**src/rtl/cpu_ctrl_pkg.sv**
```systemverilog
// Shared encodings for the CPU run/debug sequencer: FSM states and stop-cause codes.
package cpu_ctrl_pkg;

  typedef enum logic [2:0] {
    StIdle   = 3'd0,
    StReset  = 3'd1,
    StRun    = 3'd2,
    StPaused = 3'd3,
    StStep   = 3'd4,
    StDone   = 3'd5
  } state_e;

  localparam logic [1:0] CAUSE_NONE    = 2'd0;
  localparam logic [1:0] CAUSE_HOST    = 2'd1;
  localparam logic [1:0] CAUSE_INSN    = 2'd2;
  localparam logic [1:0] CAUSE_TIMEOUT = 2'd3;

endpackage

```
**src/rtl/cpu_run_ctrl.sv**
```systemverilog
// Run/debug sequencer for single_cycle_cpu: reset window, run, pause/step, and stop on
// ecall/ebreak, host request or cycle budget. All outputs decode from registers only.
module cpu_run_ctrl #(
  parameter int unsigned RST_CYCLES = 4,
  parameter int unsigned CNT_W      = 32
) (
  input  logic             clk,
  input  logic             rst,
  input  logic             start,
  input  logic             halt_req,
  input  logic             step_req,
  input  logic [CNT_W-1:0] cycle_limit,
  input  logic             cpu_stop_insn,
  output logic             cpu_rst,
  output logic             cpu_halt,
  output logic             busy,
  output logic             done,
  output logic [1:0]       stop_cause,
  output logic [CNT_W-1:0] cycle_cnt
);
  import cpu_ctrl_pkg::*;

  localparam int unsigned RcW = $clog2(RST_CYCLES + 1);
  localparam logic [RcW-1:0] RcInit = RcW'(RST_CYCLES - 1);

  state_e           state_q, state_d;
  logic [RcW-1:0]   rcnt_q, rcnt_d;
  logic [CNT_W-1:0] cnt_q, cnt_d;
  logic [CNT_W-1:0] limit_q, limit_d;
  logic [1:0]       cause_q, cause_d;

  logic [CNT_W-1:0] cnt_inc;
  logic [CNT_W:0]   cnt_plus1;
  logic             limit_hit;

  // Compare one bit wider so the budget check stays correct at a saturated count.
  assign cnt_plus1 = {1'b0, cnt_q} + (CNT_W + 1)'(1);
  assign cnt_inc   = (&cnt_q) ? cnt_q : cnt_q + CNT_W'(1);
  assign limit_hit = (limit_q != '0) && (cnt_plus1 >= {1'b0, limit_q});

  always_comb begin
    state_d = state_q;
    rcnt_d  = rcnt_q;
    cnt_d   = cnt_q;
    limit_d = limit_q;
    cause_d = cause_q;
    unique case (state_q)
      StIdle, StDone: begin
        if (start) begin
          state_d = StReset;
          rcnt_d  = RcInit;
          cnt_d   = '0;
          cause_d = CAUSE_NONE;
          limit_d = cycle_limit;
        end
      end
      StReset: begin
        if (rcnt_q == '0) state_d = StRun;
        else              rcnt_d  = rcnt_q - RcW'(1);
      end
      StRun, StStep: begin
        cnt_d = cnt_inc;
        if (cpu_stop_insn) begin
          state_d = StDone;
          cause_d = CAUSE_INSN;
        end else if (limit_hit) begin
          state_d = StDone;
          cause_d = CAUSE_TIMEOUT;
        end else if (state_q == StStep || halt_req) begin
          state_d = StPaused;
          cause_d = CAUSE_HOST;
        end
      end
      StPaused: begin
        if (step_req) begin
          state_d = StStep;
        end else if (start) begin
          state_d = StRun;
          cause_d = CAUSE_NONE;
        end
      end
      default: state_d = StIdle;
    endcase
  end

  always_ff @(posedge clk) begin
    if (rst) begin
      state_q <= StIdle;
      rcnt_q  <= '0;
      cnt_q   <= '0;
      limit_q <= '0;
      cause_q <= CAUSE_NONE;
    end else begin
      state_q <= state_d;
      rcnt_q  <= rcnt_d;
      cnt_q   <= cnt_d;
      limit_q <= limit_d;
      cause_q <= cause_d;
    end
  end

  always_comb begin
    cpu_rst  = 1'b0;
    cpu_halt = 1'b1;
    busy     = 1'b0;
    done     = 1'b0;
    unique case (state_q)
      StIdle:   cpu_rst = 1'b1;
      StReset: begin
        cpu_rst = 1'b1;
        busy    = 1'b1;
      end
      StRun, StStep: begin
        cpu_halt = 1'b0;
        busy     = 1'b1;
      end
      StPaused: ;
      StDone:   done = 1'b1;
      default:  cpu_rst = 1'b1;
    endcase
  end

  assign stop_cause = cause_q;
  assign cycle_cnt  = cnt_q;

endmodule
```
**config.mk**
```make
export PLATFORM = asap7
export DESIGN_NAME = cpu_run_ctrl
export DESIGN_NICKNAME = d
export VERILOG_FILES = /design/src/rtl/cpu_ctrl_pkg.sv /design/src/rtl/cpu_run_ctrl.sv
export SDC_FILE = /design/constraint.sdc
export NUM_CORES = 1
export LEC_CHECK = 0
export BUFFER_PORTS_ARGS = -buffer_cell BUFx2_ASAP7_75t_R
export CORE_ASPECT_RATIO = 0.6
export CORE_MARGIN = 2
export CORE_UTILIZATION = 64
export CORNER = BC
export DETAILED_ROUTE_END_ITERATION = 8
export PLACE_DENSITY_LB_ADDON = 0.12
export SKIP_CTS_REPAIR_TIMING = 1
export SLEW_MARGIN = 20
export SYNTH_ARGS = -nofsm -noshare
export SYNTH_HDL_FRONTEND = slang
export SYNTH_SLANG_ARGS = --single-unit
```
**constraint.sdc**
```tcl
# times in ps, capacitances in fF
create_clock -name clk -period 630 [get_ports clk]
set_input_delay 31.5 -clock clk [delete_from_list [all_inputs] [get_ports clk]]
set_output_delay 31.5 -clock clk [all_outputs]
set_load 5 [all_outputs]
```
==> reports/metrics.cfg, run 1 <==
[run_status]
status = complete, no violations

[yosys]
synthArstFlopShare_pct = 0
synthFlopType = DFFHQNx1
yosysTopAreaCellShare_pct = 27.6
syn_avg_cell_area_sq_um = 0.119
synth_area_leaders = DFFHQNx1 (28%), OA211x2 (9.7%), NAND2x1 (5.8%)
yosysUniqueCellTypes = 38
syn_nets = 678
synth_top_cell_by_area = DFFHQNx1
ys_seq_area_share_pct = 27.6
netlist_top_cells_count = DFFHQNx1 (72), INVx1 (64), OA211x2 (63)
synth-seq-cells = 72
synth_most_common_cell = DFFHQNx1
yosys_warnings = 1
synth_cells = 640
syn_area_sq_um = 76.0

[clock_network]
htreeDepth = 3
numCtsBuffers = 9
cts_tree = built
clock_latency_ps = 49
clock_sinks = 72
cts-root-buf = BUFx4
clk_pin_slew_ps = 19
cts.path.max_buffers = 2

[critical_path]
crit_family = simple AND/OR/NAND/NOR gates
critPathCaptureType = register
reg2regPathDepth = 12
worstPathMaxFanout = 18
path_buf_inv = 0
slowest_stage = OR3x1
worstPathRequired_ps = 675
critical_path_class = reg2reg
worst_path_most_repeated_cell = OR3x1
max_stage_delay_ps = 74
cp_cell_sequence = OR5x1 > OR3x1 > OR3x1 > OR3x1 > OA222x2 > AND5x1 > AND5x1 > OR3x1 > OA33x2 > OA22x2 > AO21x1 > OA211x2
startpoint_type = register
path_depth = 12
worst_ep_arrival_time_ps = 546

[routing]
routed_wl_mm = 1.84
dr.first_iter.drc_count = 189
drt_pass1_iterations = 4
vias = 6353
routed_via_density = 8.48
wl_per_cell_microns = 2.45
ant_nets = 0
drc = 0

[die]
die_height_microns = 12.4
start_util_pct = 67.1
die_area_sq_um = 225
io_pins = 76
die_w_microns = 18.1
rows = 30
coreArea_sq_um = 113

[placement]
io_buffers = 75
gp_congestion = 0.571
hpwl_mm = 1.38
dp.cells = 729

[sta]
timing.fmax_ghz = 2.00
finalClockSkew_ps = 3.51
hold_viol = 0
fin_crit_sh_pct = 79.5
max_slew_margin_pct = 35.4
slew_viol_final = 0
tightest_slew_ps = 207
setup_violations = 0
post-route-min-period_ps = 501
rsz0062_at_grt = false
fin_setup_tns_ps = 0

[finish]
nets = 723
area_delta_synth_final_pct = 7.54
diodes = 0
instances_no_fill = 749
drive_above_1_share_pct = 41.2
post-route-util_pct = 72.1

[power_and_ir_drop]
irDropWorstVdd_uv = 3090
p_leak_uw = 0.0547
p_per_area_mw_per_mm2 = 12300

[grt]
grt_pass1_vias = 5599
grt_max_degree = 60
grtUsageTotal_pct = 9.74
grt_pass1_wl_mm = 2.85
grt_overflow_total = 0

[flow_run]
cap_violations = 0

[min_path]
whs_path_depth = 2
worstHoldPathType = in2reg

## per-layer routing
metal  wire, microns  GRT usage [%]  vias to the layer above
M7                 0              0                        -
M4               276           3.65                       69
M1                 -              -                     2375
M5                65           2.35                        0
M3               809           17.9                      551
M6                 0              0                        0
M2               683           23.5                     3358
## final timing paths
| kind | endpoint | start | slack, ps |
|---|---|---|---|
| hold reg to reg | rcnt_q[2]$_SDFFE_PP0P_ | rcnt_q[2]$_SDFFE_PP0P_ | 45 |
| setup / recovery | state_q[0]$_SDFFE_PP0P_ | cycle_cnt[0]$_SDFFE_PP0P_ | 129 |
| setup reg to reg | state_q[0]$_SDFFE_PP0P_ | cycle_cnt[0]$_SDFFE_PP0P_ | 129 |
| hold / removal | limit_q[22]$_SDFFE_PP0P_ | cycle_limit[22] | 1 |
## logic make-up (layout without fill, tap and decap cells)
family	after synthesis	in the layout	synth area share (%)
and+or+nand+nor	240	240	29.7
buffers and inverters	112	161	8.73
xor gates and xnor gates	27	27	5.70
adders and majority gates	4	4	0.691
DFF	72	72	27.6
AOI/OAI and AO/OA	185	185	27.6
## placed cells by master, fill, tap and decap left out, types with 3 or more instances in the layout
cell       n
BUFx4      9
BUFx2     80
AOI21x1    8
AND3x1    27
NOR2x1    26
OAI21x1   12
MAJx2      4
AND4x1    12
OA21x2    34
NAND2x1   50
INVx1     64
OA222x2    3
OR4x1     18
OR5x1      5
OR3x1     36
AND2x2    18
OR2x2     28
AO21x1    41
NAND3x1    3
XNOR2x2   25
AOI22x1    5
DFFHQNx1  72
BUFx4f     3
AO22x1     4
NOR3x1     6
AND5x1    10
OA211x2   63
## registers in the layout, indices dropped and copies added, names as in the netlist
name	count
stop_cause	2
rcnt_q	3
cycle_cnt	32
state_q	3
limit_q	32
## through the flow
stage / setup WS (ps) / total power, uW / cell area [sq um] / hold slack, ps
after floorplan: 244 / 805 / 76.0 / 42.6
after global placement: 145 / 866 / 79.5 / 44.8
after detailed placement: 131 / 872 / 79.5 / 44.8
after CTS: 134 / 998 / 81.3 / 1.21
after global routing: 116 / 1030 / 81.7 / 0.140
final: 129 / 1000 / 81.7 / 1.50
## worst reg2reg max path, stage delays in order (launching register included)
cell and delay (ps):
DFFHQNx1 65, OR5x1 75, OR3x1 76, OR3x1 44
OR3x1 46, OA222x2 37, AND5x1 22, AND5x1 17
OR3x1 21, OA33x2 33, OA22x2 23, AO21x1 14
OA211x2 25
## where the power goes
| part | leakage (uW) | switching (uW) | internal, uW |
|---|---|---|---|
| Sequential | 0.0117 | 80.1 | 257 |
| Combinational | 0.0416 | 260 | 277 |
| Clock | 0.00145 | 63.2 | 67.6 |
## final cells by class
class / count / area [sq um]
Multi-Input combinational cell: 456 / 48.3
Fill cell: 626 / 31.6
Sequential cell: 72 / 21.0
Timing Repair Buffer: 82 / 6.01
Inverter: 64 / 2.80
Tap cell: 60 / 1.75
Clock buffer: 14 / 1.74
Clock inverter: 1 / 0.0729
Power figures use the tool's default switching activity.
==> run 2: changes to the inputs <==
--- a/config.mk
+++ b/config.mk
@@ -5,10 +5,11 @@
 export SDC_FILE = /design/constraint.sdc
 export NUM_CORES = 1
 export LEC_CHECK = 0
+export ABC_AREA = 1
 export BUFFER_PORTS_ARGS = -buffer_cell BUFx2_ASAP7_75t_R
 export CORE_ASPECT_RATIO = 0.6
 export CORE_MARGIN = 2
-export CORE_UTILIZATION = 64
+export CORE_UTILIZATION = 54
 export CORNER = BC
 export DETAILED_ROUTE_END_ITERATION = 8
 export PLACE_DENSITY_LB_ADDON = 0.12
==> constraint.sdc (replaced) <==
# times in ps, capacitances in fF
create_clock -name clk -period 460 [get_ports clk]
set_input_delay 23 -clock clk [delete_from_list [all_inputs] [get_ports clk]]
set_output_delay 23 -clock clk [all_outputs]
set_load 5 [all_outputs]
==> reports/metrics.cfg, run 2 <==
[run_status]
status = complete, no violations  ; unchanged

[placement]
io_buffers = 75  ; unchanged
hpwl_mm = 1.53  ; was 1.38 mm
dpl_cell_area_sq_um = 85.0  ; was 79.5 sq um
dp_slack_ps = 96.1  ; was 131 ps
gp_congestion = 0.593  ; was 0.571

[yosys]
yosysUniqueCellTypes = 33  ; was 38
synth_most_common_cell = INVx1  ; was DFFHQNx1
synth-seq-cells = 72  ; unchanged
yosys_warnings = 1  ; unchanged
syn_avg_cell_area_sq_um = 0.118  ; was 0.119 sq um
synth_top_cell_by_area = DFFHQNx1  ; unchanged
synthArstFlopShare_pct = 0  ; unchanged
synth_cells = 668  ; was 640
netlist_top_cells_count = INVx1 (95), DFFHQNx1 (72), NAND2x1 (69), NOR2x1 (69), OA21x2 (64)  ; was DFFHQNx1 (72), INVx1 (64), OA211x2 (63)
yosysTopAreaCellShare_pct = 26.6  ; was 27.6%
synthFlopType = DFFHQNx1  ; unchanged
syn_nets = 706  ; was 678
ys_seq_area_share_pct = 26.6  ; was 27.6%
synth_area_leaders = DFFHQNx1 (27%), OA21x2 (8.3%), NAND2x1 (7.7%)  ; was DFFHQNx1 (28%), OA211x2 (9.7%), NAND2x1 (5.8%)
syn_area_sq_um = 78.8  ; was 76.0 sq um

[sta]
fin_crit_sh_pct = 79.6  ; was 79.5%
fin_ws_ps = 93.6  ; was 129 ps
tightest_slew_ps = 121  ; was 207 ps
setup_violations = 0  ; unchanged
rsz0062_at_grt = false  ; unchanged
hold_viol = 0  ; unchanged
timing.hold.ws_ps = 1.03  ; was 1.50 ps
slew_viol_final = 0  ; unchanged
max_slew_margin_pct = 62.1  ; was 35.4%
finalClockSkew_ps = 3.81  ; was 3.51 ps
post-route-min-period_ps = 366  ; was 501 ps
fin_setup_tns_ps = 0  ; unchanged
timing.fmax_ghz = 2.73  ; was 2.00 GHz

[power_and_ir_drop]
switching_share_pct = 45.7  ; was 40.1%
p_leak_uw = 0.0587  ; was 0.0547 uW
irDropWorstVdd_uv = 5250  ; was 3090 uV
p_per_area_mw_per_mm2 = 17400  ; was 12,300 mW/mm^2
power_frac_comb_pct = 56.9  ; was 53.5%
switchingPower_uw = 732  ; was 403 uW
pwr-share-seq_pct = 29.5  ; was 33.5%
p_int_uw = 868  ; was 601 uW
pwr-share-clk_pct = 13.6  ; was 13.0%

[clock_network]
cts.path.max_buffers = 2  ; unchanged
clk_pin_slew_ps = 21  ; was 19 ps
clock_sinks = 72  ; unchanged
cts_tree = built  ; unchanged
numCtsBuffers = 9  ; unchanged
clock_latency_ps = 49  ; about the same
cts-root-buf = BUFx4  ; unchanged
htreeDepth = 3  ; unchanged

[finish]
drive_above_1_share_pct = 41.5  ; was 41.2%
final_common_cell = BUFx2  ; unchanged
diodes = 0  ; unchanged
nets = 836  ; was 723
final_cell_area_sq_um = 91.8  ; was 81.7 sq um
final_cell_mix = BUFx2 (137), INVx1 (95), DFFHQNx1 (72), NAND2x1 (69), NOR2x1 (69)  ; was BUFx2 (80), DFFHQNx1 (72), INVx1 (64), OA211x2 (63), NAND2x1 (50)
area_delta_synth_final_pct = 16.5  ; was 7.54%

[routing]
routed_wl_mm = 1.94  ; was 1.84 mm
dr.first_iter.drc_count = 87  ; was 189
drc = 0  ; unchanged
vias = 6274  ; was 6,353
drt_pass1_iterations = 4  ; unchanged
wl_per_cell_microns = 2.23  ; was 2.45 microns
routed_via_density = 7.20  ; was 8.48
ant_nets = 0  ; unchanged

[min_path]
hold_start = rst  ; was cycle_limit[22]
worstHoldPathType = in2reg  ; unchanged

[die]
die_height_microns = 13.4  ; was 12.4 microns
die_w_microns = 19.6  ; was 18.1 microns
die_area_sq_um = 262  ; was 225 sq um
coreArea_sq_um = 142  ; was 113 sq um
io_pins = 76  ; unchanged
start_util_pct = 55.4  ; was 67.1%
rows = 34  ; was 30

[critical_path]
startpoint_type = register  ; unchanged
critPathCaptureType = register  ; unchanged
worstPathMaxFanout = 7  ; was 18
worstPathRequired_ps = 499  ; was 675 ps
worstReg2RegStart = cycle_cnt[0]$_SDFFE_PP0P_  ; unchanged
crit_path_start = cycle_cnt[0]$_SDFFE_PP0P_  ; unchanged
worst_ep_arrival_time_ps = 406  ; was 546 ps
critical_path_class = reg2reg  ; unchanged

[grt]
grt_pass1_vias = 5470  ; was 5,599
grt_max_degree = 46  ; was 60
grt_pass1_wl_mm = 2.94  ; was 2.85 mm
grt_overflow_total = 0  ; unchanged
grtUsageTotal_pct = 8.74  ; was 9.74%

[flow_run]
cap_violations = 0  ; unchanged

==> run 2: cell type report <==
type | instances | area [sq um]
clock buffers | 13 | 2.03
clock inverters | 3 | 0.306
fillers | 770 | 50.5
inverters | 96 | 4.21
multi-input cells | 479 | 52.0
flip-flops and latches | 72 | 21.0
well taps | 68 | 1.98
repair buffers | 140 | 10.2
==> run 2: worst max-delay path: stages (launching register included) <==
cell and delay, ps:
DFFHQNx1 55, NOR2x2 20, NAND2x2 28, NOR2x2 23, NAND2x2 22, NOR2x2 17
NAND2x2 19, NOR2x2 16, AND2x2 23, OAI21x1 12, NAND2x1 11, NOR2x2 12
NAND2x2 8, OAI21x1 11, OAI21x1 13, NAND2x2 16, OAI21x1 15, AND2x2 22
NOR2x2 7
==> run 2: worst paths after layout <==
kind                              end  slack, ps  cells past startpoint
max           state_q[1]$_SDFFE_PP0P_         94                     18
min           state_q[2]$_SDFFE_PP0P_          1                      3
max reg2reg   state_q[1]$_SDFFE_PP0P_         94                     18
min reg2reg  limit_q[26]$_SDFFE_PP0P_         43                      1
==> run 2: cells by family (layout without fill, tap and decap cells) <==
logic type,count (synthesis),count (layout),share of synthesized area [%]
and+or+nand+nor,260,260,33.7
AOI/OAI and AO/OA,193,193,27.1
buffers and inverters,117,252,7.31
DFF,72,72,26.6
xor gates and xnor gates,24,24,4.92
adders and majority gates,2,2,0.333
==> run 2: per-layer routing <==
metal	routed length, microns	up-vias	GRT usage, %
M7	0	-	0
M6	0	0	0
M5	57	0	1.81
M4	256	68	2.77
M3	827	454	15.4
M2	801	3303	22.6
M1	-	2449	-
==> run 2: power groups by stage <==
stage               sequential, uW  combinational (uW)  clock [uW]
floorplan                      451                 796           0
global placement               481                 887           0
detailed placement             482                 895           0
CTS                            472                 898         218
global route                   478                 950         225
finish                         472                 911         217
==> run 2: through the flow <==
step | total power (uW) | util (%) | instances
floorplan | 1250 | - | 668
detailed placement | 1380 | 59.7 | 793
finish | 1600 | 64.5 | 871
global placement | 1370 | 59.7 | 793
CTS | 1590 | 61.4 | 809
global route | 1650 | 64.5 | 871
==> run 3: changes to the inputs <==
--- a/config.mk
+++ b/config.mk
@@ -9,7 +9,7 @@
 export BUFFER_PORTS_ARGS = -buffer_cell BUFx2_ASAP7_75t_R
 export CORE_ASPECT_RATIO = 0.6
 export CORE_MARGIN = 2
-export CORE_UTILIZATION = 54
+export CORE_UTILIZATION = 59
 export CORNER = BC
 export DETAILED_ROUTE_END_ITERATION = 8
 export PLACE_DENSITY_LB_ADDON = 0.12
==> constraint.sdc (replaced) <==
# times in ps, capacitances in fF
create_clock -name clk -period 380 [get_ports clk]
set_input_delay 19 -clock clk [delete_from_list [all_inputs] [get_ports clk]]
set_output_delay 19 -clock clk [all_outputs]
set_load 5 [all_outputs]
==> reports/metrics.cfg, run 3 (same netlist as run 2, synthesis figures left out) <==
[run_status]
status = complete, no violations  ; unchanged

[finish]
drive_above_1_share_pct = 42.2  ; was 41.5%
final_common_cell = BUFx2  ; unchanged
final_cell_mix = BUFx2 (143), INVx1 (95), DFFHQNx1 (71), NAND2x1 (69), NOR2x1 (69)  ; was BUFx2 (137), INVx1 (95), DFFHQNx1 (72), NAND2x1 (69), NOR2x1 (69)
n_fill_cell = 708  ; was 770
area_delta_synth_final_pct = 16.5  ; unchanged
diodes = 0  ; unchanged
nets = 845  ; was 836

[min_path]
worstHoldPathType = in2reg  ; unchanged
whs_path_depth = 3  ; unchanged

[clock_network]
cts.path.max_buffers = 2  ; unchanged
clock_sinks = 72  ; unchanged
cts-root-buf = BUFx4  ; unchanged
htreeDepth = 3  ; unchanged
clk_pin_slew_ps = 19  ; was 21 ps
numCtsBuffers = 9  ; unchanged
clock_latency_ps = 49  ; about the same
cts_tree = built  ; unchanged

[routing]
drc = 0  ; unchanged
routed_via_density = 7.27  ; was 7.20
dr.first_iter.drc_count = 110  ; was 87
drt_pass1_iterations = 4  ; unchanged
routed_wl_mm = 1.98  ; was 1.94 mm
ant_nets = 0  ; unchanged
vias = 6371  ; was 6,274
wl_per_cell_microns = 2.26  ; was 2.23 microns

[die]
io_pins = 76  ; unchanged
die_area_sq_um = 245  ; was 262 sq um
die_w_microns = 18.9  ; was 19.6 microns
rows = 32  ; was 34
start_util_pct = 61.4  ; was 55.4%
die_height_microns = 13.0  ; was 13.4 microns
coreArea_sq_um = 128  ; was 142 sq um

[critical_path]
cp_cell_sequence = NOR2x1 > NAND2x2 > NOR2x2 > NAND2x2 > NOR2x2 > NAND2x2 > NOR2x2 > AND2x2 > OAI21x1 > NAND2x1 > NOR2x2 > NAND2x2 > OAI21x1 > OAI21x1 > NAND2x2 > OAI21x1 > AND2x2 > NOR2x2  ; was NOR2x2 > NAND2x2 > NOR2x2 > NAND2x2 > NOR2x2 > NAND2x2 > NOR2x2 > AND2x2 > OAI21x1 > NAND2x1 > NOR2x2 > NAND2x2 > OAI21x1 > OAI21x1 > NAND2x2 > OAI21x1 > AND2x2 > NOR2x2
worstPathMaxFanout = 7  ; unchanged
worst_ep_arrival_time_ps = 404  ; was 406 ps
startpoint_type = register  ; unchanged
max_stage_delay_ps = 50  ; was 55 ps
critical_path_class = reg2reg  ; unchanged
crit_family = simple AND/OR/NAND/NOR gates  ; unchanged
path_buf_inv = 0  ; unchanged
reg2regPathDepth = 18  ; unchanged
path_depth = 18  ; unchanged
critPathCaptureType = register  ; unchanged
slowest_stage = DFFHQNx1  ; unchanged
worstPathRequired_ps = 419  ; was 499 ps

[power_and_ir_drop]
total_power_uw = 1890  ; was 1600 uW
irDropWorstVdd_uv = 6000  ; was 5250 uV
p_leak_uw = 0.0587  ; about the same
p_per_area_mw_per_mm2 = 20600  ; was 17,400 mW/mm^2

[sta]
finalClockSkew_ps = 4.32  ; was 3.81 ps
setup_violations = 0  ; unchanged
fin_setup_tns_ps = 0  ; unchanged
max_slew_margin_pct = 65.2  ; was 62.1%
fin_crit_sh_pct = 96.1  ; was 79.6%
timing.fmax_ghz = 2.74  ; was 2.73 GHz
slew_viol_final = 0  ; unchanged
tightest_slew_ps = 111  ; was 121 ps
rsz0062_at_grt = false  ; unchanged
hold_viol = 0  ; unchanged
post-route-min-period_ps = 365  ; was 366 ps

[grt]
grt_pass1_wl_mm = 2.99  ; was 2.94 mm
grt_overflow_total = 0  ; unchanged
grt_pass1_vias = 5548  ; was 5,470
grtUsageTotal_pct = 9.54  ; was 8.74%
grt_max_degree = 55  ; was 46

[placement]
io_buffers = 75  ; unchanged
gp_congestion = 0.599  ; was 0.593
hpwl_mm = 1.55  ; was 1.53 mm

[flow_run]
cap_violations = 0  ; unchanged

run 3: changes by cell type in the layout (fill, tap and decap cells not counted), moves of 2 or more:
cell / previous run / this run
INVx6: 2 / 0
INVx3: 1 / 3
BUFx24: 2 / 0
BUFx3: 3 / 6
BUFx2: 137 / 143
run 3: area by class of cell:
type	count	area, sq um	share of cell area (%)
Timing Repair Buffer	149	11.0	12.0
Tap cell	64	1.87	2.03
Clock buffer	12	1.34	1.46
Inverter	96	4.21	4.59
Clock inverter	4	0.321	0.349
Sequential cell	72	21.0	22.9
Multi-Input combinational cell	479	52.0	56.7
run 3: layer usage:
layer / track usage, % / vias up / routed length (microns)
M6: 0 / 0 / 0
M2: 23.4 / 3331 / 758
M7: 0 / - / 0
M4: 3.50 / 64 / 298
M3: 17.7 / 510 / 872
M1: - / 2466 / -
M5: 1.63 / 0 / 52
run 3: per-stage QoR:
stage	utilization [%]	hold slack (ps)	setup WS, ps	area [sq um]	cells
after CTS	67.7	-17.4	16.7	86.9	809
after global placement	66.4	35.5	24.5	85.2	793
after detailed placement	66.4	36.0	14.9	85.2	793
final	71.6	1.80	14.9	91.8	876
after floorplan	-	21.6	41.7	78.8	668
after global routing	71.6	0.206	0.812	91.8	876
run 3: power by group:
group          leakage [uW]  internal, uW  switching [uW]
registers            0.0117           442             122
logic                0.0457           472             655
clock network       0.00127          90.1             111
run 3: final timing paths:
check                            startpoint                       end  slack (ps)
hold reg to reg    limit_q[26]$_SDFFE_PP0P_  limit_q[26]$_SDFFE_PP0P_          43
hold / removal              cycle_limit[29]  limit_q[29]$_SDFFE_PP0P_           2
setup reg to reg  cycle_cnt[3]$_SDFFE_PP0P_   state_q[1]$_SDFFE_PP0P_          15
setup / recovery  cycle_cnt[3]$_SDFFE_PP0P_   state_q[1]$_SDFFE_PP0P_          15
run 3: worst reg2reg max path, stage delays in order (launching register included):
cell and delay, ps:
DFFHQNx1 50, NOR2x1 22, NAND2x2 28, NOR2x2 27, NAND2x2 22, NOR2x2 17
NAND2x2 20, NOR2x2 16, AND2x2 23, OAI21x1 12, NAND2x1 11, NOR2x2 12
NAND2x2 9, OAI21x1 12, OAI21x1 14, NAND2x2 18, OAI21x1 16, AND2x2 22
NOR2x2 8
